**config.mk**
```make
export PLATFORM = ihp-sg13g2
export DESIGN_NAME = shift_arbiter
export DESIGN_NICKNAME = d
export VERILOG_FILES = /design/src/rtl/shift_arbiter.sv
export SDC_FILE = /design/constraint.sdc
export NUM_CORES = 1
export LEC_CHECK = 0
export ABC_AREA = 0
export BUFFER_PORTS_ARGS = -buffer_cell sg13g2_buf_2
export CAP_MARGIN = 10
export CORE_MARGIN = 24
export CORE_UTILIZATION = 52
export DETAILED_ROUTE_END_ITERATION = 8
export MAX_ROUTING_LAYER = Metal4
export PLACE_DENSITY = 0.88
export REMOVE_ABC_BUFFERS = 1
export SETUP_SLACK_MARGIN = 0.4
export SLEW_MARGIN = 10
export SYNTH_ARGS = -nofsm -noshare
export SYNTH_HDL_FRONTEND = slang
export SYNTH_HIERARCHICAL = 1
export SYNTH_SLANG_ARGS = --single-unit
```
**constraint.sdc**
```tcl
create_clock -name clk -period 1.26 [get_ports clk]
set_clock_uncertainty 0.2 [all_clocks]
set_input_delay 0.126 -clock clk [delete_from_list [all_inputs] [get_ports clk]]
set_output_delay 0.126 -clock clk [all_outputs]
set_load 0.05 [all_outputs]
```
**src/rtl/shift_arbiter.sv**
```systemverilog
//------------------------------------------------------------------------------
// Module      : shift_arbiter (with local helper module: shift)
// Description : Round-robin arbiter that shares a single combinational barrel
//               shifter between NUM_REQ requesters. Each requester offers
//               an operand, a shift amount and a direction under a
//               valid/ready handshake. The winner's operands are registered.
//               The shift result is returned on one response channel, tagged
//               with the requester index and held stable under backpressure.
//
// Ports       : clk        - clock, all logic on rising edge
//               rst_n      - synchronous active-low reset
//               req_valid  - [NUM_REQ]             per-requester valid
//               req_ready  - [NUM_REQ]             per-requester accept (one-hot or 0)
//               req_i_1    - [NUM_REQ*WIDTH]       packed operands, req k at [k*WIDTH +: WIDTH]
//               req_shamt  - [NUM_REQ*SHAMT_WIDTH] packed shift amounts
//               req_shope  - [NUM_REQ]             1 = shift left logical, 0 = shift right logical
//               rsp_valid  - response valid
//               rsp_ready  - response consumer ready
//               rsp_id     - [ID_WIDTH] index of the requester owning the response
//               rsp_o      - [WIDTH]    shift result
//
// Config      : SHIFT_ARB_PIPE_EN - when defined, the arbiter also grants in
//               the cycle a response is consumed, so back-to-back results
//               come out at one per cycle. Undefined: one result per two
//               cycles, req_ready never high while a response is pending.
//
// Revision    : 1.0 - initial release
//------------------------------------------------------------------------------
`default_nettype none

//------------------------------------------------------------------------------
// shift : combinational logical shifter, left when shope=1, right otherwise.
// Bits shifted past the MSB are dropped; right shifts zero-fill.
//------------------------------------------------------------------------------
module shift #(
  parameter int WIDTH       = 32,
  parameter int SHAMT_WIDTH = $clog2(WIDTH)
) (
  input  logic [WIDTH-1:0]       i_1,
  input  logic [SHAMT_WIDTH-1:0] shamt,
  input  logic                   shope,
  output logic [WIDTH-1:0]       o
);

  assign o = shope ? (i_1 << shamt) : (i_1 >> shamt);

endmodule

//------------------------------------------------------------------------------
// shift_arbiter : top level
//------------------------------------------------------------------------------
module shift_arbiter #(
  parameter int WIDTH       = 32,
  parameter int SHAMT_WIDTH = $clog2(WIDTH),
  parameter int NUM_REQ     = 4,
  parameter int ID_WIDTH    = $clog2(NUM_REQ)
) (
  input  logic                           clk,
  input  logic                           rst_n,
  input  logic [NUM_REQ-1:0]             req_valid,
  output logic [NUM_REQ-1:0]             req_ready,
  input  logic [NUM_REQ*WIDTH-1:0]       req_i_1,
  input  logic [NUM_REQ*SHAMT_WIDTH-1:0] req_shamt,
  input  logic [NUM_REQ-1:0]             req_shope,
  output logic                           rsp_valid,
  input  logic                           rsp_ready,
  output logic [ID_WIDTH-1:0]            rsp_id,
  output logic [WIDTH-1:0]               rsp_o
);

  //----------------------------------------------------------------------------
  // Types and constants
  //----------------------------------------------------------------------------
  typedef enum logic [0:0] {
    ST_IDLE = 1'b0,
    ST_RESP = 1'b1
  } state_t;

  localparam logic [NUM_REQ-1:0] c_ONEHOT_BASE = {{(NUM_REQ-1){1'b0}}, 1'b1};

  // (base + ofs) mod NUM_REQ for ofs in [0, NUM_REQ); a single conditional
  // subtract suffices, which keeps this valid for non-power-of-two NUM_REQ.
  function automatic logic [ID_WIDTH-1:0] f_wrap_add(
    input logic [ID_WIDTH-1:0] base,
    input int                  ofs
  );
    int s;
    s = int'(base) + ofs;
    if (s >= NUM_REQ) begin
      s = s - NUM_REQ;
    end
    return s[ID_WIDTH-1:0];
  endfunction

  //----------------------------------------------------------------------------
  // Registers
  //----------------------------------------------------------------------------
  state_t                   r_state;
  logic [ID_WIDTH-1:0]      r_rr_ptr;
  logic [WIDTH-1:0]         r_op_i_1;
  logic [SHAMT_WIDTH-1:0]   r_op_shamt;
  logic                     r_op_shope;
  logic [ID_WIDTH-1:0]      r_rsp_id;

  //----------------------------------------------------------------------------
  // Combinational signals
  //----------------------------------------------------------------------------
  state_t                   w_state_nxt;
  logic                     w_arb_en;       // arbitration allowed this cycle
  logic                     w_grant_found;  // some requester is valid
  logic [ID_WIDTH-1:0]      w_grant_idx;    // round-robin winner
  logic                     w_take;         // handshake completes at next edge
  logic [WIDTH-1:0]         w_req_i_1   [NUM_REQ];
  logic [SHAMT_WIDTH-1:0]   w_req_shamt [NUM_REQ];
  logic [WIDTH-1:0]         w_shift_o;

  //----------------------------------------------------------------------------
  // Unpack the flat request buses into per-requester arrays
  //----------------------------------------------------------------------------
  generate
    for (genvar k = 0; k < NUM_REQ; k++) begin : g_unpack
      assign w_req_i_1[k]   = req_i_1[k*WIDTH +: WIDTH];
      assign w_req_shamt[k] = req_shamt[k*SHAMT_WIDTH +: SHAMT_WIDTH];
    end
  endgenerate

  //----------------------------------------------------------------------------
  // Arbitration window. In the pipelined build a consumed response frees the
  // operand registers at the same edge, so a new grant can land there.
  //----------------------------------------------------------------------------
`ifdef SHIFT_ARB_PIPE_EN
  assign w_arb_en = (r_state == ST_IDLE) || ((r_state == ST_RESP) && rsp_ready);
`else
  assign w_arb_en = (r_state == ST_IDLE);
`endif

  //----------------------------------------------------------------------------
  // Round-robin search starting at r_rr_ptr; the first valid requester wins.
  //----------------------------------------------------------------------------
  always_comb begin
    w_grant_found = 1'b0;
    w_grant_idx   = '0;
    for (int i = 0; i < NUM_REQ; i++) begin
      if (!w_grant_found && req_valid[f_wrap_add(r_rr_ptr, i)]) begin
        w_grant_found = 1'b1;
        w_grant_idx   = f_wrap_add(r_rr_ptr, i);
      end
    end
  end

  // rst_n gating keeps handshakes from completing while reset is applied,
  // including the first cycle before the state register has been cleared.
  assign w_take = rst_n && w_arb_en && w_grant_found;

  assign req_ready = w_take ? (c_ONEHOT_BASE << w_grant_idx) : '0;

  //----------------------------------------------------------------------------
  // FSM: state register
  //----------------------------------------------------------------------------
  always_ff @(posedge clk) begin
    if (!rst_n) begin
      r_state <= ST_IDLE;
    end else begin
      r_state <= w_state_nxt;
    end
  end

  //----------------------------------------------------------------------------
  // FSM: next-state logic
  //----------------------------------------------------------------------------
  always_comb begin
    w_state_nxt = r_state;
    case (r_state)
      ST_IDLE: begin
        if (w_take) begin
          w_state_nxt = ST_RESP;
        end
      end
      ST_RESP: begin
        if (rsp_ready) begin
`ifdef SHIFT_ARB_PIPE_EN
          // Back-to-back: stay in RESP when a new operand set is captured.
          w_state_nxt = w_take ? ST_RESP : ST_IDLE;
`else
          w_state_nxt = ST_IDLE;
`endif
        end
      end
      default: begin
        w_state_nxt = ST_IDLE;
      end
    endcase
  end

  //----------------------------------------------------------------------------
  // Operand capture and round-robin pointer update
  //----------------------------------------------------------------------------
  always_ff @(posedge clk) begin
    if (!rst_n) begin
      r_rr_ptr   <= '0;
      r_op_i_1   <= '0;
      r_op_shamt <= '0;
      r_op_shope <= 1'b0;
      r_rsp_id   <= '0;
    end else if (w_take) begin
      r_op_i_1   <= w_req_i_1[w_grant_idx];
      r_op_shamt <= w_req_shamt[w_grant_idx];
      r_op_shope <= req_shope[w_grant_idx];
      r_rsp_id   <= w_grant_idx;
      // The winner moves to lowest priority for the next round.
      r_rr_ptr   <= f_wrap_add(w_grant_idx, 1);
    end
  end

  //----------------------------------------------------------------------------
  // Shared shifter, fed only from registers so the result is stable while
  // the response is held.
  //----------------------------------------------------------------------------
  shift #(
    .WIDTH       (WIDTH),
    .SHAMT_WIDTH (SHAMT_WIDTH)
  ) u_shift (
    .i_1   (r_op_i_1),
    .shamt (r_op_shamt),
    .shope (r_op_shope),
    .o     (w_shift_o)
  );

  //----------------------------------------------------------------------------
  // Response channel
  //----------------------------------------------------------------------------
  assign rsp_valid = rst_n && (r_state == ST_RESP);
  assign rsp_id    = r_rsp_id;
  assign rsp_o     = w_shift_o;

endmodule

`default_nettype wire

```
# Yosys cells after proc, flatten, opt, wreduce, memory -nomap -nowiden

Index checks and enable logic that the tools add are counted.
W data, S select, Z words.

Register bits: 43
Input bits: 159
Logic and storage cells: 74

Add/sub/neg operators: 9
Magnitude comparators: 11
Shift-type cells: 3
Multiplexer cells: 34
Bitwise logic cells: 2
Reductions and logical operators: 9

Operator list:

| cell                  | count |
|---|---|
| $mux W32              | 3 |
| $bmux W32 S2          | 1 |
| $shl A32 B5 Y32       | 1 |
| $shr A32 B5 Y32       | 1 |
| $mux W2               | 9 |
| $ge A3 B3 Y1 const B  | 5 |
| $lt A2 B3 Y1 const B  | 5 |
| $mux W1               | 11 |
| $bmux W1 S2           | 5 |
| $bmux W5 S2           | 1 |
| $mux W5               | 2 |
| $sub A2 B1 Y2 const B | 5 |
| $add A2 B1 Y3 const B | 2 |
| $add A2 B2 Y3 const B | 2 |
| $logic_and A1 B1 Y1   | 6 |
| $mux W4               | 1 |
| $shl A1 B2 Y4 const A | 1 |
| $ge A2 B3 Y1 const B  | 1 |
| $logic_not A1 Y1      | 3 |
| $not A2 Y3            | 1 |
| $pmux W1 S2           | 1 |
| $not A1 Y1            | 1 |

# Logic depth before layout (Yosys ltp)

Depth in word-level cells: 18
Gate-level depth with buffers: 8

# Hierarchy

Netlist, hierarchy kept.

By module, submodules not included:

| module        | instances | cells an instance | area an instance (µm²) | seq. area each (µm²) |
|---|---|---|---|---|
| shift         | 1         | 435               | 6,940.7                | 0.0 |
| shift_arbiter | 1         | 257               | 5,171.0                | 2,106.5 |

# Least setup slack after synthesis

Ideal clock, no wire load.

Path type: reg-to-output
Start point: reg r_op_shamt[1]
End point: out rsp_o[29]
Arrival: 1.360 ns
Required time: 0.934 ns
Setup slack: -0.426 ns
Stages on the path, launching flop included: 8
Cell sequence: dfrbpq_1 buf_16 buf_16 mux4_1 mux2_1 or2_1 nand3_1 nand4_1

Word-level cells in the longest chain between the ends: 2

Ends and longest elaborated chain:

| item                                               | line | RTL |
|---|---|---|
| from (decl)                                        | 101  | `logic [SHAMT_WIDTH-1:0] r_op_shamt;` |
| from (signal assigned)                             | 207  | `r_op_shamt <= w_req_shamt[w_grant_idx];` |
| $shr A32 B5 Y32 or $shl A32 B5 Y32 (tied branches) | 45   | `assign o = shope ? (i_1 << shamt) : (i_1 >> shamt);` |
| $mux W32 (*)                                       | 45   |  |
| to (decl)                                          | 68   | `output logic [WIDTH-1:0] rsp_o` |

Mark *: on every way between the ends. The rest lies on a longest branch, timed or not.

# Worst setup path after layout

Start point: reg r_op_shamt[1]
End point: out rsp_o[7]

Same word-level chain as after synthesis.

==> metrics.md <==
| Metric | Value |
|---|---|
| TritonCTS clock tree | done |
| Pin count of the biggest net entering global routing | 9 |
| Worst-margin pin slew | 0.276 ns |
| Num CTS Buffers | 9 |
| Setup TNS | -27.64 ns |
| CP required | 0.93 ns |
| Clock slew at reported path FFs | 0.03 ns |
| Post-synthesis compound-gate area fraction | around a tenth |
| Final hold vios | 2 |
| Net Switching | between 3 and 4 mW |
| Synthesized area per cell | between 15 and 20 sq um |
| Post-synthesis cell count | roughly 690 |
| Mux contribution to synthesized area | between 40% and 50% |
| RSZ-0062 raised after global routing | yes |
| Antenna fix cells | 0 |
| Gpl congestion | approximately 0.74 |
| Clk buf depth | 2 |
| H-tree levels | 3 |
| PwrDens | about 550 nW/um^2 |
| Largest area contributor in the netlist | mux4_1 |
| Clk root buf | buf_8 |
| R2r startpoint | r_rr_ptr[0] |
| Outcome | finished, violations left |
| FF-to-FF End | r_op_i_1[31] |
| Starting Density | a little over half |
| Synth warnings | 4 |
| Layout cell share with drive strength beyond 1 | between 30% and 40% |
| Fin. max-slew vios | 0 |
| CTS sink count | 43 |
| Post-DR wirelength/cell | around 42 um |
| Synth cell types | 36 |
| DRT iter0 DRCs | 1546 |
| Port buffer count | 197 |
| Nets@finish | around 1400 |
| Most instantiated cells after synthesis | mux4_1 (99), nand2_1 (87), mux2_1 (83), o21ai_1 (56) |
| Failing checks | negative hold slack, negative setup slack |
| Detailed-placement wirelength estimate | 33000 um |
| I/O pins | 198 |
| Drt total wl | ~52000 um |
| Total track usage | approximately a fifth |
| Synth Register Bits | 43 |
| Final setup violation count | 76 |
| Hold slack | -0.0215 ns |
| Flop2flop setup slack | -0.30 ns |
| DRC | 0 |
| Largest family of logic cells by synthesized area | multiplexers |
| Final worst-path cycle share | 161% |
| Max Freq | just under 500 MHz |
| DR vias | slightly above 9000 |
| Dominant cells by area after synthesis | mux4_1 (31%), dfrbpq_1 (17%), mux2_1 (12%) |
| Die X | between 200 and 250 um |
| Worst-Skew Late Latency | ~0.18 ns |
| Worst endpoint data arrival time | approximately 1.7 ns |
| Combinational power share | 67.7% |
| Initial antenna violation count | 0 |
| Top cell type's share of synthesized area | between 30% and 40% |
| Worst-path maximum fanout | 7 |
| First-pass GRT wire length | 66500 um |
| Maximum vdd drop | 11.5 mV |
| Main synth FF type | dfrbpq_1 |
| XOR/XNOR Fraction of Synth Area | less than 1% |
| Pwr Total | ~10 mW |
| Row cnt | 39 |
| Hold Path Cell Cnt | 2 |
| Worst r2r path cells | 9 |
| Die area | roughly 40000 sq um |
| Most used standard cell by instance count after synthesis | mux4_1 |
| Hold path endpoint | rsp_id[1] |
| Critical path type | reg2out |
| Worst Setup End Kind | primary output |
| GRT overflow | 0 |
| Crit path time final | roughly 2.0 ns |
| Max-Cap Viols | 0 |
| Worst setup margin | -0.774 ns |
| DRT Pass-1 Iters | 5 |
| Switching part of the total | approximately 39% |
| Die Height | roughly 200 um |
| Pleak | around 470 nW |
| Number of global-route vias before repair | approximately 8500 |
| Max-fanout violation count | 0 |
| Well Taps | 0 |
| ANT nets after route | 0 |
| Total core area | 22400 sq um |
| Simple-Gate Fraction of Synth Area | between 10% and 20% |
| Worst Setup SP | r_op_shamt[1] |
| Hold buffer count at CTS | 1 |
| Seq/Total Area, Yosys | 17.4% |
| HP Start | rst_n |
| Sequential power share | 22.5% |
| Hold Crit Class | in2reg |
| Clk pwr share | between 9 and 10% |
| Post-synthesis cell area | 12100 sq um |
| Crit start category | flop |
| Via density | ~7.5 |
| Cell Int Power | 6.29 mW |
| Slew HR | 89.0% |
| Synth-to-layout area growth | 53.9% |
==> cells by family (layout without fill, tap and decap cells) <==
kind of cell	after synthesis	in the layout
buffers and inverters	137	642
and+or+nand+nor	198	198
muxes	187	187
xor gates and xnor gates	1	1
DFF	43	43
AOI/OAI and AO/OA	125	125
other	1	43
==> layout by cell type, fill, tap and decap left out, types with 15 or more instances in the layout <==
master,n
buf_1,224
buf_2,210
mux4_1,99
buf_8,97
mux2_1,72
o21ai_1,56
nand2_1,49
inv_1,44
tiehi,43
buf_4,39
nand2_2,38
dfrbpq_1,35
a22oi_1,33
nand3_1,25
nor2_1,21
buf_16,19
mux2_2,16
and2_1,15
==> per-layer routing <==
layer   track usage (%)  vias up  routed length (um)  share of wire (%)
Metal1                -     3760                   -                  -
Metal2             37.5     4405               23000                 44
Metal3             20.1     1184               20100                 39
Metal4             3.89        0                9030                 17
Metal5                -        -                   0                  0
==> critical path, cell delays in order (launching register included) <==
cell	delay (ns)
dfrbpq_2	0.21
buf_8	0.11
buf_2	0.09
mux4_1	0.28
mux2_1	0.17
a22oi_1	0.19
buf_1	0.13
o21ai_1	0.10
a21o_1	0.16
buf_8	0.10
==> state kept, by name, summed over array words and instances, names as in the netlist <==
signal and flops:
r_op_i_1 32, r_op_shamt 5, r_op_shope 1, r_rr_ptr 2
r_state 1, rsp_id 2
==> timing repair <==
action / 4_1_cts / 5_1_grt
setup buffers: 37 / 25
gates cloned: 0 / 0
endpoints found under the setup margin: 81 / 82
hold endpoints to repair: 4 / 4
pin swaps: 70 / 33
gates resized for setup: 183 / 68
==> area by class of cell <==
type,instances,area [sq um]
tie cells,43,312
flip-flops and latches,43,2120
clock inverters,5,27.2
multi-input cells,511,8630
clock buffers,9,212
inverters,47,296
fillers,674,3790
repair buffers,581,7050
==> metrics by stage <==
| step | setup slack [ns] | cell area, sq um | std cells | utilization (%) |
|---|---|---|---|---|
| final | -0.774 | 18600 | 1239 | 83.1 |
| after global routing | -0.823 | 18600 | 1239 | 83.1 |
| after detailed placement | -0.528 | 16200 | 1162 | 72.1 |
| after CTS | -0.585 | 18000 | 1214 | 80.2 |
| after global placement | -0.364 | 16200 | 1162 | 72.1 |
| after floorplan | -2.06 | 11000 | 644 | - |
==> power groups by stage <==
| stage | logic (mW) | clock network, mW | registers, mW |
|---|---|---|---|
| after floorplan | 3.37 | 0 | 2.48 |
| after global placement | 5.20 | 0 | 2.27 |
| after detailed placement | 5.43 | 0 | 2.29 |
| after CTS | 6.21 | 0.941 | 2.28 |
| after global routing | 7.15 | 1.04 | 2.32 |
| final | 6.94 | 1.00 | 2.31 |
==> how the worst max path moves through the flow <==
stage                     slack [ns]         to  depth (start not counted)
after detailed placement       -0.53  rsp_o[19]                          8
after floorplan                -2.06  rsp_o[29]                          5
after CTS                      -0.58  rsp_o[23]                          8
after global routing           -0.82   rsp_o[7]                          9
after global placement         -0.36  rsp_o[12]                          8
final                          -0.77   rsp_o[7]                          9
No activity file was read; power rests on OpenSTA's default activity.
